$ cat src/rtl/seg_pkg.sv
// seg_pkg: seven-segment definitions shared by the display encoders and the
// scan decoder. Patterns are active-high, bit6..bit0 = segments g..a.
package seg_pkg;

   localparam int unsigned DIGIT_W = 4;

   localparam logic [6:0] BLANK_PAT = 7'h00;

   localparam logic [6:0] SEG_0 = 7'h3f;
   localparam logic [6:0] SEG_1 = 7'h06;
   localparam logic [6:0] SEG_2 = 7'h5b;
   localparam logic [6:0] SEG_3 = 7'h4f;
   localparam logic [6:0] SEG_4 = 7'h66;
   localparam logic [6:0] SEG_5 = 7'h6d;
   localparam logic [6:0] SEG_6 = 7'h7d;
   localparam logic [6:0] SEG_7 = 7'h07;
   localparam logic [6:0] SEG_8 = 7'h7f;
   localparam logic [6:0] SEG_9 = 7'h6f;
   localparam logic [6:0] SEG_A = 7'h77;
   localparam logic [6:0] SEG_B = 7'h7c;
   localparam logic [6:0] SEG_C = 7'h39;
   localparam logic [6:0] SEG_D = 7'h5e;
   localparam logic [6:0] SEG_E = 7'h79;
   localparam logic [6:0] SEG_F = 7'h71;

endpackage

$ cat src/rtl/seg_pattern_decode.sv
// seg_pattern_decode: active-high 7-segment pattern -> digit value.
// SEG_SCAN_HEX_EN: when defined, A..F patterns also decode (10..15);
// otherwise they are reported as neither digit nor blank.
module seg_pattern_decode
   import seg_pkg::*;
(
   input  logic [6:0]         pattern,
   output logic [DIGIT_W-1:0] value,
   output logic               is_digit,
   output logic               is_blank
);

   // Pattern lookup; anything unrecognised leaves both flags low.
   always_comb begin
      value    = '0;
      is_digit = 1'b0;
      is_blank = 1'b0;
      case (pattern)
         BLANK_PAT: is_blank = 1'b1;
         SEG_0: begin value = DIGIT_W'(0); is_digit = 1'b1; end
         SEG_1: begin value = DIGIT_W'(1); is_digit = 1'b1; end
         SEG_2: begin value = DIGIT_W'(2); is_digit = 1'b1; end
         SEG_3: begin value = DIGIT_W'(3); is_digit = 1'b1; end
         SEG_4: begin value = DIGIT_W'(4); is_digit = 1'b1; end
         SEG_5: begin value = DIGIT_W'(5); is_digit = 1'b1; end
         SEG_6: begin value = DIGIT_W'(6); is_digit = 1'b1; end
         SEG_7: begin value = DIGIT_W'(7); is_digit = 1'b1; end
         SEG_8: begin value = DIGIT_W'(8); is_digit = 1'b1; end
         SEG_9: begin value = DIGIT_W'(9); is_digit = 1'b1; end
`ifdef SEG_SCAN_HEX_EN
         SEG_A: begin value = DIGIT_W'(10); is_digit = 1'b1; end
         SEG_B: begin value = DIGIT_W'(11); is_digit = 1'b1; end
         SEG_C: begin value = DIGIT_W'(12); is_digit = 1'b1; end
         SEG_D: begin value = DIGIT_W'(13); is_digit = 1'b1; end
         SEG_E: begin value = DIGIT_W'(14); is_digit = 1'b1; end
         SEG_F: begin value = DIGIT_W'(15); is_digit = 1'b1; end
`endif
         default: ;
      endcase
   end

endmodule

$ cat src/rtl/seg_scan_decoder.sv
// seg_scan_decoder: snoops the multiplexed active-low seven-segment bus and
// recovers per-position digit value, decimal point and blank status once the
// bus has dwelt unchanged for SETTLE_CYC cycles. Hex digit decoding is
// enabled by defining SEG_SCAN_HEX_EN.
module seg_scan_decoder
   import seg_pkg::*;
#(
   parameter int unsigned DIGITS     = 6,
   parameter int unsigned SETTLE_CYC = 4
) (
   input  logic                      sys_clk,
   input  logic                      sys_rst,
   input  logic [7:0]                seg_led,
   input  logic [DIGITS-1:0]         seg_sel,
   output logic [DIGIT_W*DIGITS-1:0] digit_bcd,
   output logic [DIGITS-1:0]         digit_vld,
   output logic [DIGITS-1:0]         digit_dp,
   output logic                      frame_done,
   output logic                      code_err,
   output logic                      sel_err
);

   localparam int unsigned      CNT_W   = $clog2(SETTLE_CYC + 1);
   localparam logic [CNT_W-1:0] CNT_MAX = CNT_W'(SETTLE_CYC);
   localparam logic [CNT_W-1:0] CNT_CAP = CNT_W'(SETTLE_CYC - 1);

   logic [7:0]         sl_q, sl_p;
   logic [DIGITS-1:0]  ss_q, ss_p;
   logic [CNT_W-1:0]   settle_cnt;
   logic               dwell_done;
   logic [DIGITS-1:0]  cap_mask;

   logic               bus_chg;
   logic               capture;
   logic [6:0]         seg_pat;
   logic [DIGIT_W-1:0] dec_value;
   logic               dec_is_digit;
   logic               dec_is_blank;
   logic               pat_ok;
   logic [DIGITS-1:0]  sel_act;
   logic               sel_any;
   logic               sel_one;
   logic               sel_multi;
   logic [DIGITS-1:0]  pos_upd;
   logic               mask_full;

   // Register the bus once, plus one more stage for change detection.
   always_ff @(posedge sys_clk) begin
      if (sys_rst) begin
         sl_q <= '1;
         ss_q <= '1;
         sl_p <= '1;
         ss_p <= '1;
      end else begin
         sl_q <= seg_led;
         ss_q <= seg_sel;
         sl_p <= sl_q;
         ss_p <= ss_q;
      end
   end

   assign bus_chg = (sl_q != sl_p) || (ss_q != ss_p);

   // Capture fires once per dwell, on the cycle the counter shows SETTLE_CYC-1
   // with no change in flight; dwell_done blocks any repeat until the bus moves.
   assign capture = !bus_chg && !dwell_done && (settle_cnt == CNT_CAP);

   // Stability counter (saturating) and one-shot dwell flag.
   always_ff @(posedge sys_clk) begin
      if (sys_rst) begin
         settle_cnt <= '0;
         dwell_done <= 1'b0;
      end else if (bus_chg) begin
         settle_cnt <= '0;
         dwell_done <= 1'b0;
      end else begin
         if (settle_cnt != CNT_MAX) begin
            settle_cnt <= settle_cnt + CNT_W'(1);
         end
         if (capture) begin
            dwell_done <= 1'b1;
         end
      end
   end

   assign seg_pat = ~sl_q[6:0];

   seg_pattern_decode u_decode (
      .pattern  (seg_pat),
      .value    (dec_value),
      .is_digit (dec_is_digit),
      .is_blank (dec_is_blank)
   );

   assign pat_ok    = dec_is_digit || dec_is_blank;
   assign sel_act   = ~ss_q;
   assign sel_any   = |sel_act;
   assign sel_one   = sel_any && ((sel_act & (sel_act - DIGITS'(1))) == '0);
   assign sel_multi = sel_any && !sel_one;
   assign pos_upd   = (capture && sel_one && pat_ok) ? sel_act : '0;
   assign mask_full = &cap_mask;

   // Per-position results, frame tracking and one-cycle event pulses.
   // The mask is cleared on the frame_done cycle but a capture landing on the
   // same cycle is still recorded into the fresh frame.
   always_ff @(posedge sys_clk) begin
      if (sys_rst) begin
         digit_bcd  <= '0;
         digit_vld  <= '0;
         digit_dp   <= '0;
         cap_mask   <= '0;
         frame_done <= 1'b0;
         code_err   <= 1'b0;
         sel_err    <= 1'b0;
      end else begin
         frame_done <= mask_full;
         code_err   <= capture && sel_one && !pat_ok;
         sel_err    <= capture && sel_multi;
         cap_mask   <= (mask_full ? '0 : cap_mask) | pos_upd;
         for (int unsigned i = 0; i < DIGITS; i++) begin
            if (pos_upd[i]) begin
               digit_bcd[DIGIT_W*i +: DIGIT_W] <= dec_value;
               digit_vld[i]                    <= dec_is_digit;
               digit_dp[i]                     <= ~sl_q[7];
            end
         end
      end
   end

endmodule

$ cat config.mk
export PLATFORM = asap7
export DESIGN_NAME = seg_scan_decoder
export DESIGN_NICKNAME = d
export VERILOG_FILES = /design/src/rtl/seg_pkg.sv /design/src/rtl/seg_pattern_decode.sv /design/src/rtl/seg_scan_decoder.sv
export SDC_FILE = /design/constraint.sdc
export NUM_CORES = 1
export LEC_CHECK = 0
export ABC_AREA = 1
export BUFFER_PORTS_ARGS = -buffer_cell BUFx2_ASAP7_75t_R
export CORE_UTILIZATION = 25
export CORNER = WC
export DETAILED_ROUTE_END_ITERATION = 12
export GPL_TIMING_DRIVEN = 0
export PLACE_DENSITY_LB_ADDON = 0.25
export SKIP_LAST_GASP = 1
export SYNTH_ARGS = -nofsm -noshare
export SYNTH_HDL_FRONTEND = slang
export SYNTH_SLANG_ARGS = --single-unit
export TNS_END_PERCENT = 100
$ cat constraint.sdc
# times in ps, capacitances in fF
create_clock -name sys_clk -period 409 [get_ports sys_clk]
set_input_delay 81.8 -clock sys_clk [delete_from_list [all_inputs] [get_ports sys_clk]]
set_output_delay 81.8 -clock sys_clk [all_outputs]
set_load 2 [all_outputs]
$ cat asap7_excerpts/config.mk
# Some lines of asap7/config.mk
# The design's config.mk overrides what is set with ?=.
export DONT_USE_CELLS          = *x1p*_ASAP7* *xp*_ASAP7*
export DONT_USE_CELLS          += SDF* ICG*
export PLACE_DENSITY ?= 0.60
export MIN_ROUTING_LAYER       ?= M2
export MIN_CLK_ROUTING_LAYER   ?= M4
export MAX_ROUTING_LAYER       ?= M7
$ cat asap7_excerpts/tech.lef
# Some lines of asap7/lef/asap7_tech_1x_201209.lef
LAYER M1
  TYPE ROUTING ;
  DIRECTION VERTICAL ;
  PITCH 0.036 ;
  WIDTH 0.018 ;
END M1
LAYER M2
  TYPE ROUTING ;
  DIRECTION HORIZONTAL ;
  WIDTH 0.018 ;
  PITCH 0.045 0.036 ;
END M2
LAYER M3
  TYPE ROUTING ;
  DIRECTION VERTICAL ;
  PITCH 0.036 ;
  WIDTH 0.018 ;
END M3
LAYER M4
  TYPE ROUTING ;
  DIRECTION HORIZONTAL ;
  PITCH 0.048 ;
  WIDTH 0.024 ;
END M4
LAYER M5
  TYPE ROUTING ;
  DIRECTION VERTICAL ;
  PITCH 0.048 ;
  WIDTH 0.024 ;
END M5
LAYER M6
  TYPE ROUTING ;
  DIRECTION HORIZONTAL ;
  PITCH 0.064 ;
  WIDTH 0.032 ;
END M6
LAYER M7
  TYPE ROUTING ;
  DIRECTION VERTICAL ;
  PITCH 0.064 ;
  WIDTH 0.032 ;
  TYPE ROUTING ;
  DIRECTION VERTICAL ;
END M7
# Some lines of asap7/lef/asap7sc7p5t_28_R_1x_220121a.lef
SITE asap7sc7p5t
  CLASS CORE ;
  SIZE 0.054 BY 0.270 ;
END asap7sc7p5t
$ cat asap7_excerpts/setRC.tcl
# Some lines of asap7/setRC.tcl
# kohm/um and fF/um, for estimates until the routed wires are extracted.
set_layer_rc -layer M2 -resistance 4.62311E-02 -capacitance 1.84542E-01
set_layer_rc -layer M3 -resistance 3.63251E-02 -capacitance 1.53955E-01
set_layer_rc -layer M4 -resistance 2.03083E-02 -capacitance 1.89434E-01
set_layer_rc -layer M5 -resistance 1.93005E-02 -capacitance 1.71593E-01
set_layer_rc -layer M6 -resistance 1.18619E-02 -capacitance 1.76146E-01
set_layer_rc -layer M7 -resistance 1.25311E-02 -capacitance 1.47030E-01
set_wire_rc -signal -resistance 3.23151E-02 -capacitance 1.73323E-01
set_wire_rc -clock -resistance 5.13971E-02 -capacitance 1.44549E-01
$ cat asap7_excerpts/cells.lib
/* Parts of the Liberty data used for synthesis and timing (excerpt, values as in the source). It
   holds, for a selection of cell families, the type with the most total area after synthesis of the
   first run. It also covers part of the worst setup path after layout of the first run. Delay
   tables are given for some arcs of that path, cut to the rows and columns near its slews and
   loads. Of an arc's conditions, only those that set its delay on the path are kept. Further tables
   are examples, with their first few index points only. Units and nominal conditions, the same in
   each file, are given once. Everything else is left out. */
/* asap7/lib/NLDM/asap7sc7p5t_INVBUF_RVT_SS_nldm_220122.lib.gz */
library (asap7sc7p5t_INVBUF_RVT_SS_nldm_211120) {
  delay_model : table_lookup;
  capacitive_load_unit (1,ff);
  leakage_power_unit : "1pW";
  time_unit : "1ps";
  voltage_unit : "1V";
  nom_temperature : 100;
  nom_voltage : 0.63;
  operating_conditions (PVT_0P63V_100C) {
    process : 1;
    temperature : 100;
    voltage : 0.63;
  }
  lu_table_template (delay_template_7x7_x1) {
    variable_1 : input_net_transition;
    variable_2 : total_output_net_capacitance;
  }
  cell (BUFx6f_ASAP7_75t_R) {
    area : 0.1458;
    pin (Y) {
      direction : output;
      function : "A";
      timing () {
        related_pin : "A";
        timing_sense : positive_unate;
        timing_type : combinational;
        cell_fall (delay_template_7x7_x1) {
          index_1 ("20, 40");
          index_2 ("2.88, 5.76, 11.52");
          values ( \
            "28.8082, 32.1925, 37.8381", \
            "35.6888, 39.0962, 44.7122" \
          );
        }
      }
    }
    pin (A) {
      direction : input;
      capacitance : 1.11924;
    }
  }
}
/* asap7/lib/NLDM/asap7sc7p5t_OA_RVT_SS_nldm_211120.lib.gz */
library (asap7sc7p5t_OA_RVT_SS_nldm_211120) {
  cell (OAI21x1_ASAP7_75t_R) {
    area : 0.11664;
    leakage_power () {
      value : 1909.21;
    }
    pin (Y) {
      direction : output;
      function : "(!A1 * !A2) + (!B)";
    }
    pin (A1) {
      direction : input;
      capacitance : 1.02824;
    }
    pin (A2) {
      direction : input;
      capacitance : 0.874367;
    }
    pin (B) {
      direction : input;
      capacitance : 1.16756;
    }
  }
}
/* asap7/lib/NLDM/asap7sc7p5t_SEQ_RVT_SS_nldm_220123.lib */
library (asap7sc7p5t_SEQ_RVT_SS_nldm_220123) {
  lu_table_template (delay_template_7x7) {
    variable_1 : input_net_transition;
    variable_2 : total_output_net_capacitance;
  }
  power_lut_template (passive_power_template_7x1) {
    variable_1 : input_transition_time;
  }
  cell (DFFHQNx1_ASAP7_75t_R) {
    area : 0.2916;
    leakage_power () {
      value : 3148.24;
    }
    pin (QN) {
      direction : output;
      function : "IQN";
      timing () {
        related_pin : "CLK";
        timing_sense : non_unate;
        timing_type : rising_edge;
        cell_fall (delay_template_7x7) {
          index_1 ("20, 40, 80");
          index_2 ("0.72, 1.44");
          values ( \
            "74.375, 82.6789", \
            "81.2066, 89.5065", \
            "91.8459, 100.137" \
          );
        }
      }
    }
    pin (CLK) {
      direction : input;
      capacitance : 0.446638;
      internal_power () {
        when : "(!D * !QN)";
        fall_power (passive_power_template_7x1) {
          index_1 ("5, 10");
          values ( \
            "0.451302, 0.449199" \
          );
        }
      }
    }
    pin (D) {
      direction : input;
      capacitance : 0.524726;
    }
    ff (IQN,IQNN) {
      clocked_on : "CLK";
      next_state : "!D";
    }
  }
}
/* asap7/lib/NLDM/asap7sc7p5t_SIMPLE_RVT_SS_nldm_211120.lib.gz */
library (asap7sc7p5t_SIMPLE_RVT_SS_nldm_211120) {
  lu_table_template (delay_template_7x7_x1) {
    variable_1 : input_net_transition;
    variable_2 : total_output_net_capacitance;
  }
  power_lut_template (power_template_7x7_x1) {
    variable_1 : input_transition_time;
    variable_2 : total_output_net_capacitance;
  }
  cell (NAND2x1_ASAP7_75t_R) {
    area : 0.08748;
    pin (Y) {
      direction : output;
      function : "(!A) + (!B)";
      timing () {
        related_pin : "B";
        timing_sense : negative_unate;
        timing_type : combinational;
        cell_rise (delay_template_7x7_x1) {
          index_1 ("10, 20, 40");
          index_2 ("0.72, 1.44, 2.88");
          values ( \
            "13.9611, 18.9133, 28.3629", \
            "17.548, 22.3197, 31.8669", \
            "23.1055, 29.3877, 39.2225" \
          );
        }
      }
    }
    pin (A) {
      direction : input;
      capacitance : 0.924899;
    }
    pin (B) {
      direction : input;
      capacitance : 0.924444;
    }
  }
  cell (NAND3x2_ASAP7_75t_R) {
    area : 0.2916;
    pin (Y) {
      direction : output;
      function : "(!A) + (!B) + (!C)";
      timing () {
        related_pin : "A";
        timing_sense : negative_unate;
        timing_type : combinational;
        cell_rise (delay_template_7x7_x1) {
          index_1 ("40, 80, 160, 320");
          index_2 ("5.76, 11.52");
          values ( \
            "41.5357, 60.6683", \
            "55.3543, 75.2218", \
            "75.1192, 102.187", \
            "103.264, 140.042" \
          );
        }
      }
    }
    pin (A) {
      direction : input;
      capacitance : 2.46724;
    }
    pin (B) {
      direction : input;
      capacitance : 2.40927;
    }
    pin (C) {
      direction : input;
      capacitance : 2.20627;
    }
  }
  cell (NOR2x1_ASAP7_75t_R) {
    area : 0.08748;
    leakage_power () {
      value : 1352.53;
    }
    pin (Y) {
      direction : output;
      function : "(!A * !B)";
      timing () {
        related_pin : "A";
        timing_sense : negative_unate;
        timing_type : combinational;
        cell_fall (delay_template_7x7_x1) {
          index_1 ("10, 20, 40, 80");
          index_2 ("0.72, 1.44, 2.88, 5.76");
          values ( \
            "13.7228, 17.4208, 24.5666, 38.6405", \
            "17.4058, 21.118, 28.2535, 42.3532", \
            "23.6587, 28.3449, 35.9602, 49.8647", \
            "32.5823, 38.8807, 49.1963, 65.5221" \
          );
        }
      }
      internal_power () {
        related_pin : "B";
        rise_power (power_template_7x7_x1) {
          index_1 ("5, 10, 20");
          index_2 ("0.72, 1.44, 2.88");
          values ( \
            "0.179063, 0.181669, 0.1831", \
            "0.174262, 0.177388, 0.180003", \
            "0.170389, 0.172932, 0.176836" \
          );
        }
      }
    }
    pin (A) {
      direction : input;
      capacitance : 0.940205;
    }
    pin (B) {
      direction : input;
      capacitance : 0.955654;
    }
  }
  cell (NOR2x2_ASAP7_75t_R) {
    area : 0.1458;
    pin (Y) {
      direction : output;
      function : "(!A * !B)";
      timing () {
        related_pin : "A";
        timing_sense : negative_unate;
        timing_type : combinational;
        cell_fall (delay_template_7x7_x1) {
          index_1 ("40, 80");
          index_2 ("11.52, 23.04");
          values ( \
            "49.7861, 77.8658", \
            "65.4783, 93.3332" \
          );
        }
      }
    }
    pin (A) {
      direction : input;
      capacitance : 1.81013;
    }
    pin (B) {
      direction : input;
      capacitance : 1.92722;
    }
  }
  cell (XOR2x2_ASAP7_75t_R) {
    area : 0.16038;
    pin (Y) {
      direction : output;
      function : "(A * !B) + (!A * B)";
      timing () {
        related_pin : "A";
        timing_sense : negative_unate;
        timing_type : combinational;
        when : "B";
        cell_rise (delay_template_7x7_x1) {
          index_1 ("10, 20");
          index_2 ("1.44, 2.88");
          values ( \
            "49.1874, 55.1275", \
            "52.5122, 58.5064" \
          );
        }
      }
    }
    pin (A) {
      direction : input;
      capacitance : 0.847255;
    }
    pin (B) {
      direction : input;
      capacitance : 0.901156;
    }
  }
}
-- Cells and area after synthesis of the first run, for the excerpt's cell types
- instances and area (library cell ; count ; area (um^2)):
    DFFHQNx1 ; 77 ; 22.453
    NOR2x1 ; 98 ; 8.573
    OAI21x1 ; 40 ; 4.666
    NAND2x1 ; 45 ; 3.937
    XOR2x2 ; 8 ; 1.283
    BUFx6f ; 6 ; 0.875
    NOR2x2 ; 3 ; 0.437
    types not in the excerpt (22) ; 173 ; 16.125
    total ; 450 ; 58.349

-- Slew, load and delay along the final worst setup path of the first run
Loads are pin plus wire capacitance. Wire resistance can move a delay away from a plain table lookup.
- kind: flip-flop to flip-flop
- launch clock arrival: 94.5 ps
- arcs (library cell ; pins ; transitions ; input wire delay (ps) ; input slew (ps) ; output load (fF) ; arc delay (ps) ; output arrival (ps)):
    DFFHQNx1 ; CLK to QN ; rise to fall ; 0.0 ; 38.7 ; 1.13 ; 85.4 ; 179.9
    BUFx6f ; A to Y ; fall to fall ; 0.0 ; 35.6 ; 4.25 ; 35.6 ; 215.5
    XOR2x2 ; A to Y ; fall to rise ; 0.4 ; 15.5 ; 1.16 ; 49.8 ; 265.8
    NOR2x1 ; A to Y ; rise to fall ; 0.1 ; 18.1 ; 1.69 ; 21.5 ; 287.5
    NAND2x1 ; B to Y ; fall to rise ; 0.3 ; 25.4 ; 1.01 ; 21.1 ; 308.8
    NOR2x1 ; A to Y ; rise to fall ; 0.1 ; 25.4 ; 0.96 ; 20.4 ; 329.3
    NAND2x1 ; B to Y ; fall to rise ; 0.1 ; 19.9 ; 2.49 ; 29.2 ; 358.6
    NOR2x2 ; A to Y ; rise to fall ; 0.2 ; 47.5 ; 15.43 ; 60.8 ; 419.6
    NAND3x2 ; A to Y ; fall to rise ; 2.8 ; 93.6 ; 7.38 ; 64.4 ; 486.8
    NOR2x1 ; B to Y ; rise to fall ; 0.5 ; 78.1 ; 1.02 ; 30.6 ; 517.9
    NOR2x1 ; B to Y ; fall to rise ; 0.1 ; 30.1 ; 0.59 ; 17.5 ; 535.5
- data arrival time: 535.5 ps
- required time: 483.4 ps
- path slack: -52.2 ps

==> results_dict.tcl, run 1 <==
set metrics [dict create \
    post-route-worst-setup-slack_ps -52.16 \
    detail_route.wirelength_um 1093 \
    period_needed_ps 461.2 \
    grt_setup_unrepaired "true" \
    cellLeakagePower_nw 956.6 \
    synth_to_layout_area_growth_pct 28.39 \
    grt_util_all_layers 0.04707 \
    cts_tree "built" \
    syn-cell-area_um2 58.35 \
    cts-buffers-inserted 9 \
    outcome "finished with violations" \
    wl_m4_um 47 \
    timing.hold.worst.class "primary input to flip-flop" \
    vias 3638 \
    width_of_the_chip_um 17.28 \
    ys_ff_latch 77 \
    buffer_depth_of_the_longest_clock_path 2 \
    clk_pin_slew_ps 39 \
    area_of_the_core_um2 230.2 \
    worst_skew_pair_later_pin_latency_ps 95 \
    setup_viol 43 \
    synth_most_common_cell "NOR2x1_ASAP7_75t_R" \
    syn-instance-count 450 \
    fp-row-count 56 \
    final_layout_size_suffix_gt1_frac 0.4243 \
    max_slew.worst_pin.slew_ps 133.2 \
    grt_overflow_total 0 \
    grt_pass1_vias 3590 \
    cp_data_required_time_ps 483 \
    whs_ps 17.14 \
    placedInstanceArea_um2 66.85 \
    synth_nets 466 \
    num_io_pins 55 \
    dp_slack_ps -100.5 \
    timing.final.max_slew_violations 0 \
    finalCoreUtilization 0.3254 \
    ys_top_cells_by_area "DFFHQNx1_ASAP7_75t_R, NOR2x1_ASAP7_75t_R, OAI21x1_ASAP7_75t_R, NAND2x1_ASAP7_75t_R, INVx1_ASAP7_75t_R" \
    dp_hpwl_um 812 \
    detailroute.wirelength.m3_um 528 \
    critical_path.max_fanout 6 \
    cts_root_buf "BUFx4_ASAP7_75t_R" \
    yosys.area.top_type_share 0.3848 \
    synth.cells.most_frequent "NOR2x1_ASAP7_75t_R, DFFHQNx1_ASAP7_75t_R, INVx1_ASAP7_75t_R" \
    vert_die_dim_um 17.28 \
    finish.net_count 586 \
    maxClockFrequency_mhz 2168 \
    synth_cell_types 29 \
    maxSlewHeadroom 0.5839 \
    final.period_utilization 1.128 \
    violations "setup timing" \
    place.port_buffers 54 \
    detail_route.drc_violations 0 \
    average_footprint_of_a_synthesized_cell_um2 0.1297 \
    clock_tree_sinks 77 \
    final_total_pwr_mw 0.3773 \
    number_of_instances_in_the_placed_design 616 \
    initialDrtViolationCount 52 \
    synthDominantAreaCellType "DFFHQNx1_ASAP7_75t_R" \
    synth-warning-count 1 \
    hold_buffers 0 \
    hold_violations 0 \
    die_area_um2 298.5 \
    grt_pass1_wl_um 1767 \
    async_flop_share 0 \
    ant_diodes 0 \
    antenna_left 0 \
    max-cap-violations 0 \
    yosys_most_used_dff "DFFHQNx1_ASAP7_75t_R" \
    worst_ir_drop_on_vdd_v 0.002074 \
    initial_utilization 0.2534 \
    place.gp.congestion 0.5261 \
    cts.htree.levels 3 \
    synth_seq_area_share 0.3848 \
    critical_path_class "flip-flop to flip-flop" \
    detail_route.wl_per_cell_um 1.591 \
    route.detailed.vias_per_inst 5.295 \
    m2Wirelength_um 478 \
    endpoint_kind "flip-flop" \
    critPathLaunchType "flip-flop" \
    layout.cell_area.non_filler_um2 74.91 \
    p_per_area_mw_per_mm2 5036 \
    arrival_time_at_the_worst_endpoint_ps 536 \
    final_cell_count_no_fill 687 \
    setup_tns_ps -1974 \
    pin_count_of_the_biggest_net_entering_global_routing 14 \
    finClkSkew_ps 7.213 \
    drt_pre_antenna_iters 4 \
]
==> area by class of cell <==
| cell class | instances | area, um2 |
|---|---|---|
| multi-input cells | 282 | 32.22 |
| fillers | 1088 | 155.3 |
| clock inverters | 2 | 0.1895 |
| repair buffers | 109 | 8.879 |
| inverters | 67 | 3.047 |
| well taps | 112 | 3.266 |
| flip-flops and latches | 77 | 22.45 |
| clock buffers | 14 | 2.085 |
| plain buffers | 24 | 2.770 |
==> sequential cells by signal, summed over array words and instances (netlist names), 3 cells and up <==
signal and flops:
cap_mask 6, digit_bcd 24, digit_dp 6, digit_vld 6
settle_cnt 3, sl_p 8, sl_q 8, ss_p 6
ss_q 6
==> kinds of logic (layout without fill, tap and decap cells) <==
logic type,count (synthesis),count (layout),share of synthesized area
flip-flops,77,77,0.3848
XOR/XNOR,22,22,0.06047
buffers and inverters,91,216,0.08996
AND/OR/NAND/NOR,207,207,0.3586
AO/OA/AOI/OAI,53,53,0.1062
==> timing repair <==
item / CTS / global route
pin swaps: 58 / 32
setup endpoints to repair: 44 / 44
setup buffers: 35 / 20
gates resized for setup: 26 / 4
==> where the power goes <==
part	internal (mW)	total, mW	switching (mW)
clock network	0.0798	0.144	0.0639
logic	0.0268	0.0553	0.0278
registers	0.176	0.178	0.00156
total	0.283	0.377	0.0933
==> worst max-delay path, stage by stage (launching register included) <==
cell and delay, ps:
DFFHQNx1_ASAP7_75t_R 85, BUFx6f_ASAP7_75t_R 36, XOR2x2_ASAP7_75t_R 50, NOR2x1_ASAP7_75t_R 22, NAND2x1_ASAP7_75t_R 21, NOR2x1_ASAP7_75t_R 20
NAND2x1_ASAP7_75t_R 29, NOR2x2_ASAP7_75t_R 61, NAND3x2_ASAP7_75t_R 64, NOR2x1_ASAP7_75t_R 31, NOR2x1_ASAP7_75t_R 18
==> worst paths after layout <==
check | cells past startpoint | from | slack (ps) | endpoint
worst max-delay path | 10 | ss_q[1]$_SDFF_PP1_ | -52 | digit_dp[0]$_SDFFE_PP0P_
worst min-delay path | 2 | seg_led[1] | 17 | sl_q[1]$_SDFF_PP1_
worst min register to register | 1 | dwell_done$_SDFFE_PP0P_ | 77 | dwell_done$_SDFFE_PP0P_
worst max register to register | 10 | ss_q[1]$_SDFF_PP1_ | -52 | digit_dp[0]$_SDFFE_PP0P_
==> layer usage <==
metal | part of all wire | vias to the layer above | global-route usage
M1 | - | 1581 | -
M6 | 0 | 0 | 0
M5 | 0.036 | 0 | 0.01671
M2 | 0.44 | 1918 | 0.1076
M7 | 0 | - | 0
M4 | 0.043 | 40 | 0.01537
M3 | 0.48 | 99 | 0.09090
==> cells in the final DEF (no fill, tap or decap), types with 3 or more instances in the layout <==
cell type / n
NAND2x1_ASAP7_75t_R: 38
BUFx10_ASAP7_75t_R: 3
OA21x2_ASAP7_75t_R: 6
OR2x2_ASAP7_75t_R: 15
NOR2x1_ASAP7_75t_R: 95
NOR2x2_ASAP7_75t_R: 6
DFFHQNx1_ASAP7_75t_R: 77
BUFx4_ASAP7_75t_R: 9
XNOR2x2_ASAP7_75t_R: 14
AND2x2_ASAP7_75t_R: 9
BUFx2_ASAP7_75t_R: 101
NAND2x2_ASAP7_75t_R: 12
XOR2x2_ASAP7_75t_R: 8
NAND3x2_ASAP7_75t_R: 7
AND3x1_ASAP7_75t_R: 7
INVx2_ASAP7_75t_R: 6
OAI21x1_ASAP7_75t_R: 40
INVx1_ASAP7_75t_R: 60
BUFx3_ASAP7_75t_R: 6
NOR3x2_ASAP7_75t_R: 7
NOR3x1_ASAP7_75t_R: 3
BUFx6f_ASAP7_75t_R: 25
No activity file was read; power rests on OpenSTA's default activity.
==> run 2: changes to the inputs <==
SETUP_SLACK_MARGIN = 20.0   (was unset)
==> run 2 against run 1 <==
  * The flow still finishes with violations (setup timing)
  * Critical path depth stayed put
  * Cell count down 0.87%
  * Flip-flop and latch count unchanged
  * Via count fell by 0.96%
  * Clock power shrank 21%
  * Critical path type unchanged
  * Largest power group unchanged
==> results_dict.tcl, run 2 (same netlist as run 1, synthesis figures left out) <==
set metrics [dict create \
    slowest_stage "DFFHQNx1_ASAP7_75t_R" \
    grt_overflow_total 0 \
    finClkSkew_ps 5.819 \
    crit_buf_inv 3 \
    dp_slack_ps -95.53 \
    arrival_time_at_the_worst_endpoint_ps 539 \
    fp-row-count 56 \
    final_layout_size_suffix_gt1_frac 0.4130 \
    timing.reg2reg.setup_slack_ps -57 \
    final_common_cell "BUFx2_ASAP7_75t_R" \
    hold_path_startpoint "seg_sel[0]" \
    vias 3603 \
    path_delay_family "simple AND/OR/NAND/NOR gates" \
    critPathLaunchType "flip-flop" \
    cts_root_buf "BUFx4_ASAP7_75t_R" \
    ant_diodes 0 \
    seq_power_share 0.517 \
    max_stage_delay_ps 84 \
    endpoint_kind "flip-flop" \
    cellLeakagePower_nw 939.3 \
    maxClockFrequency_mhz 2147 \
    max_flop_register "digit_bcd" \
    num_io_pins 55 \
    clk_pin_slew_ps 36 \
    grt_setup_unrepaired "true" \
    whs_ps 19.67 \
    most-common-layout-cells "BUFx2_ASAP7_75t_R, NOR2x1_ASAP7_75t_R, DFFHQNx1_ASAP7_75t_R, INVx1_ASAP7_75t_R" \
    grt_util_all_layers 0.04544 \
    grt_pass1_wl_um 1705 \
    width_of_the_chip_um 17.28 \
    maxSlewHeadroom 0.5733 \
    final.period_utilization 1.139 \
    finish.net_count 581 \
    worst_skew_pair_later_pin_latency_ps 93 \
    r2r.worst_path.cells 10 \
    internal-power_mw 0.2559 \
    buffer_depth_of_the_longest_clock_path 2 \
    worstReg2RegEnd "digit_bcd[0]$_SDFFE_PP0P_" \
    max_slew.worst_pin.slew_ps 136.6 \
    area_of_the_core_um2 230.2 \
    switchingPower_mw 0.08822 \
    critical_path_cell_by_cell "BUFx6f > BUFx2 > AND3x1 > AOI22x1 > NAND2x2 > NOR3x2 > BUFx6f > NOR3x2 > NOR2x1 > NOR2x1" \
    worst_ir_drop_on_vdd_v 0.001268 \
    max-cap-violations 0 \
    detail_route.drc_violations 0 \
    finalCoreUtilization 0.3204 \
    final_cell_count_no_fill 681 \
    dp_hpwl_um 807.5 \
    place.port_buffers 54 \
    hold_violations 0 \
    timing.final.max_slew_violations 0 \
    power.share.clock 0.330 \
    number_of_flip_flops_in_the_largest_register 24 \
    place.gp.congestion 0.5165 \
    period_needed_ps 465.8 \
    drt_pre_antenna_iters 2 \
    setup_viol 48 \
    post-route-worst-setup-slack_ps -56.80 \
    worst_r2r_startpoint "sl_q[5]$_SDFF_PP1_" \
    clock_tree_sinks 77 \
    violations "setup timing" \
    number_of_instances_in_the_placed_design 616 \
    timing.hold.worst.class "primary input to flip-flop" \
    grt_pass1_vias 3508 \
    reg.largest.list "digit_bcd x24, sl_p x8, sl_q x8" \
    detail_route.wl_per_cell_um 1.587 \
    route.detailed.vias_per_inst 5.291 \
    cts_tree "built" \
    cts.htree.levels 3 \
    vert_die_dim_um 17.28 \
    pin_count_of_the_biggest_net_entering_global_routing 13 \
    detail_route.wirelength_um 1081 \
    cp_data_required_time_ps 482 \
    power.share.switching 0.2557 \
    final_total_pwr_mw 0.3450 \
    antenna_left 0 \
    critical_path.max_fanout 7 \
    synth_to_layout_area_growth_pct 26.41 \
    outcome "finished with violations" \
    initial_utilization 0.2534 \
    share_comb_of_total_power 0.152 \
    worstHoldEndpoint "ss_q[0]$_SDFF_PP1_" \
    cts-buffers-inserted 9 \
    whs_path_depth 2 \
    initialDrtViolationCount 39 \
    die_area_um2 298.5 \
    critical_path_class "flip-flop to flip-flop" \
    p_per_area_mw_per_mm2 4678 \
]
## run 2: changes by cell type in the layout (fill, tap and decap cells not counted), sizes merged
cell,previous run,this run
BUF,147,141
## run 2: worst max path at each step
stage,slack (ps),start,end,cells after the start
2_1_floorplan,-48,sl_q[0]$_SDFF_PP1_,digit_bcd[16]$_SDFFE_PP0P_,10
3_3_place_gp,-93,sl_q[1]$_SDFF_PP1_,digit_bcd[7]$_SDFFE_PP0P_,10
3_5_place_dp,-96,sl_q[0]$_SDFF_PP1_,digit_bcd[7]$_SDFFE_PP0P_,10
4_1_cts,-70,sl_q[4]$_SDFF_PP1_,digit_dp[1]$_SDFFE_PP0P_,10
5_1_grt,-79,sl_q[4]$_SDFF_PP1_,digit_dp[0]$_SDFFE_PP0P_,11
6_report,-57,sl_q[5]$_SDFF_PP1_,digit_bcd[0]$_SDFFE_PP0P_,10
## run 2: final cells by class
class | count | area, um2
flip-flops and latches | 77 | 22.45
clock buffers | 13 | 1.516
well taps | 112 | 3.266
plain buffers | 23 | 2.668
repair buffers | 105 | 8.544
clock inverters | 2 | 0.1750
inverters | 67 | 3.047
fillers | 1081 | 156.5
multi-input cells | 282 | 32.09
## run 2: power groups by stage
stage / clock [mW] / sequential [mW] / combinational, mW
4_1_cts: 0.117 / 0.178 / 0.0499
5_1_grt: 0.122 / 0.178 / 0.0554
3_3_place_gp: 0 / 0.185 / 0.0449
2_1_floorplan: 0 / 0.185 / 0.0394
3_5_place_dp: 0 / 0.185 / 0.0452
6_report: 0.114 / 0.178 / 0.0525
## run 2: layer usage
| metal | wire length, um | vias up | GRT usage | share of wire |
|---|---|---|---|---|
| M7 | 0 | - | 0 | 0 |
| M6 | 0 | 0 | 0 | 0 |
| M5 | 38 | 0 | 0.01590 | 0.035 |
| M4 | 53 | 43 | 0.01537 | 0.049 |
| M3 | 538 | 108 | 0.09150 | 0.50 |
| M2 | 450 | 1883 | 0.09909 | 0.42 |
| M1 | - | 1569 | - | - |
## run 2: metrics by stage
step / instance area [um2] / setup TNS [ps]
CTS: 71.46 / -2437
global route: 73.76 / -3258
floorplan: 59.71 / -1948
detailed placement: 66.91 / -3811
global placement: 66.91 / -3709
finish: 73.76 / -2311
## run 2: what timing repair did
action,4_1_cts,5_1_grt
setup buffers,28,22
pin swaps,32,37
setup endpoints to repair,44,46
cloned,0,1
resized for setup,17,12
hold buffers,0,0
## run 2: worst reg2reg max path: cells and delay by family (launching register included)
kind                   cells  stage delay (ps)
AO/OA/AOI/OAI              1               33
buffers and inverters      3              117
AND/OR/NAND/NOR            6              212
flip-flops                 1               84
==> run 3: changes to the inputs <==
CORE_ASPECT_RATIO = 0.6   (was unset)
clock period = 550 ps   (was 409 ps; I/O delays follow)
==> run 3 against run 2 <==
  * The run now ends clean
  * Register-to-register slack gained 89 ps
  * Routed wire length grew 2.0%
  * Combinational power shrank 37%
  * Fmax shrank 10%
  * Sequential power shrank 25%
  * Die area grew 0.67%
  * Count of clock-buffer cells in the layout is the same
  * Cell count shrank 11%
  * Critical path depth shrank 1
  * Sequential share of layout area grew 3.1 points
  * Highest routed layer unchanged
==> results_dict.tcl, run 3 (same netlist as run 1, synthesis figures left out) <==
set metrics [dict create \
    critical_path.max_fanout 8 \
    cts_tree "built" \
    critical_path_class "flip-flop to flip-flop" \
    initial_utilization 0.2557 \
    detail_route.drc_violations 0 \
    path_delay_family "simple AND/OR/NAND/NOR gates" \
    final_total_pwr_mw 0.2512 \
    cts_repair_resize_count 0 \
    worstReg2RegEnd "digit_dp[2]$_SDFFE_PP0P_" \
    fp-row-count 43 \
    max_slew.worst_pin.slew_ps 139.0 \
    cts.repair_timing.setup_buffer_count 0 \
    setup_tns_ps 0 \
    grt_util_all_layers 0.04743 \
    wl_m4_um 72 \
    p_per_area_mw_per_mm2 3757 \
    arrival_time_at_the_worst_endpoint_ps 591 \
    finClkSkew_ps 6.982 \
    worst_r2r_startpoint "sl_q[7]$_SDFF_PP1_" \
    grt_pass1_wl_um 1744 \
    timing.reg2reg.setup_slack_ps 33 \
    worstHoldEndpoint "sl_q[7]$_SDFF_PP1_" \
    grt_overflow_total 0 \
    worst_skew_pair_later_pin_latency_ps 96 \
    max-cap-violations 0 \
    endpoint_kind "flip-flop" \
    cts-buffers-inserted 9 \
    number_of_flip_flops_in_the_largest_register 24 \
    grt_pass1_vias 3379 \
    whs_path_depth 2 \
    r2r.worst_path.cells 9 \
    pin_count_of_the_biggest_net_entering_global_routing 13 \
    initialDrtViolationCount 53 \
    final.period_utilization 0.9409 \
    period_needed_ps 517.5 \
    critPathLaunchType "flip-flop" \
    hold_violations 0 \
    num_io_pins 55 \
    slowest_stage "NAND3x1_ASAP7_75t_R" \
    width_of_the_chip_um 21.72 \
    maxClockFrequency_mhz 1932 \
    reg.largest.list "digit_bcd x24, sl_p x8, sl_q x8" \
    ant_diodes 0 \
    outcome "completed" \
    final_layout_size_suffix_gt1_frac 0.3212 \
    cts_root_buf "BUFx4_ASAP7_75t_R" \
    clk_pin_slew_ps 37 \
    detail_route.wl_per_cell_um 1.811 \
    max_flop_register "digit_bcd" \
    crit_buf_inv 1 \
    detailroute.wirelength.m3_um 444 \
    hold_path_startpoint "seg_led[7]" \
    m2Wirelength_um 554 \
    worst_ir_drop_on_vdd_v 0.0009808 \
    vert_die_dim_um 13.83 \
    die_area_um2 300.5 \
    place.gp.congestion 0.5387 \
    clock_tree_sinks 77 \
    synth_to_layout_area_growth_pct 14.57 \
    finish.net_count 535 \
    route.detailed.vias_per_inst 5.675 \
    most-common-layout-cells "NOR2x1_ASAP7_75t_R, DFFHQNx1_ASAP7_75t_R, BUFx2_ASAP7_75t_R, INVx1_ASAP7_75t_R, NAND2x1_ASAP7_75t_R" \
    final_common_cell "NOR2x1_ASAP7_75t_R" \
    detail_route.wirelength_um 1103 \
    vias 3456 \
    dp_hpwl_um 870.9 \
    grt_setup_unrepaired "true" \
    cts.htree.levels 3 \
    critical_path_cell_by_cell "BUFx3 > XNOR2x2 > NAND2x2 > NOR3x1 > NAND2x1 > NOR2x1 > NAND3x1 > NOR2x1 > NOR2x1" \
    buffer_depth_of_the_longest_clock_path 2 \
    maxSlewHeadroom 0.5657 \
    hold_buffers 0 \
    timing.hold.worst.class "primary input to flip-flop" \
    timing.final.max_slew_violations 0 \
    worstSetupStartpoint "sl_q[7]$_SDFF_PP1_" \
    setup_viol 0 \
    cp_data_required_time_ps 624 \
    place.port_buffers 54 \
    max_stage_delay_ps 90 \
    drt_pre_antenna_iters 3 \
    area_of_the_core_um2 228.2 \
    critical-path-top-cell-by-count "NOR2x1_ASAP7_75t_R" \
    cellLeakagePower_nw 797.6 \
    antenna_left 0 \
]
## run 3: how the worst max path moves through the flow
stage	to	slack, ps	cells after the start
detailed placement	digit_vld[5]$_SDFFE_PP0P_	32	10
global placement	digit_bcd[20]$_SDFFE_PP0P_	32	10
finish	digit_dp[2]$_SDFFE_PP0P_	33	9
CTS	digit_vld[5]$_SDFFE_PP0P_	27	10
global route	digit_dp[2]$_SDFFE_PP0P_	20	9
floorplan	digit_bcd[16]$_SDFFE_PP0P_	89	10
## run 3: per-stage QoR
| stage | hold WS (ps) | worst slack (ps) | cells | area [um2] | util |
|---|---|---|---|---|---|
| 6_report | 45.23 | 32.51 | 609 | 66.85 | 0.2929 |
| 3_3_place_gp | 77.45 | 32.02 | 590 | 64.79 | 0.2839 |
| 2_1_floorplan | 75.33 | 89.04 | 450 | 58.35 | - |
| 5_1_grt | 36.73 | 19.72 | 609 | 66.85 | 0.2929 |
| 4_1_cts | 41.13 | 26.93 | 605 | 66.48 | 0.2913 |
| 3_5_place_dp | 79.62 | 31.72 | 590 | 64.79 | 0.2839 |
## run 3: metal layers
metal,global-route usage,part of all wire,vias up
M1,-,-,1486
M2,0.1215,0.50,1821
M3,0.07566,0.40,107
M4,0.02380,0.065,42
M5,0.01333,0.029,0
M6,0,0,0
M7,0,0,-
## run 3: worst register-to-register path: cells and delay by family, from the launching register on
family                 cells  stage delay (ps)
XOR/XNOR                   1               68
buffers and inverters      1               48
flip-flops                 1               79
AND/OR/NAND/NOR            7              300
## run 3: power by group
part           switching, mW  internal [mW]  leakage (nW)
registers            0.00102          0.131           215
logic                 0.0181         0.0143           553
clock network         0.0452         0.0404          29.0
total                 0.0643          0.186           798
## run 3: final cells by class
type | count | area (um2)
buffer | 24 | 2.304
clock buffer | 13 | 1.516
clock inverter | 2 | 0.1750
fill | 1003 | 161.4
inverter | 67 | 2.945
multi-input combinational | 282 | 30.65
sequential | 77 | 22.45
tap | 86 | 2.508
timing repair buffer | 58 | 4.301
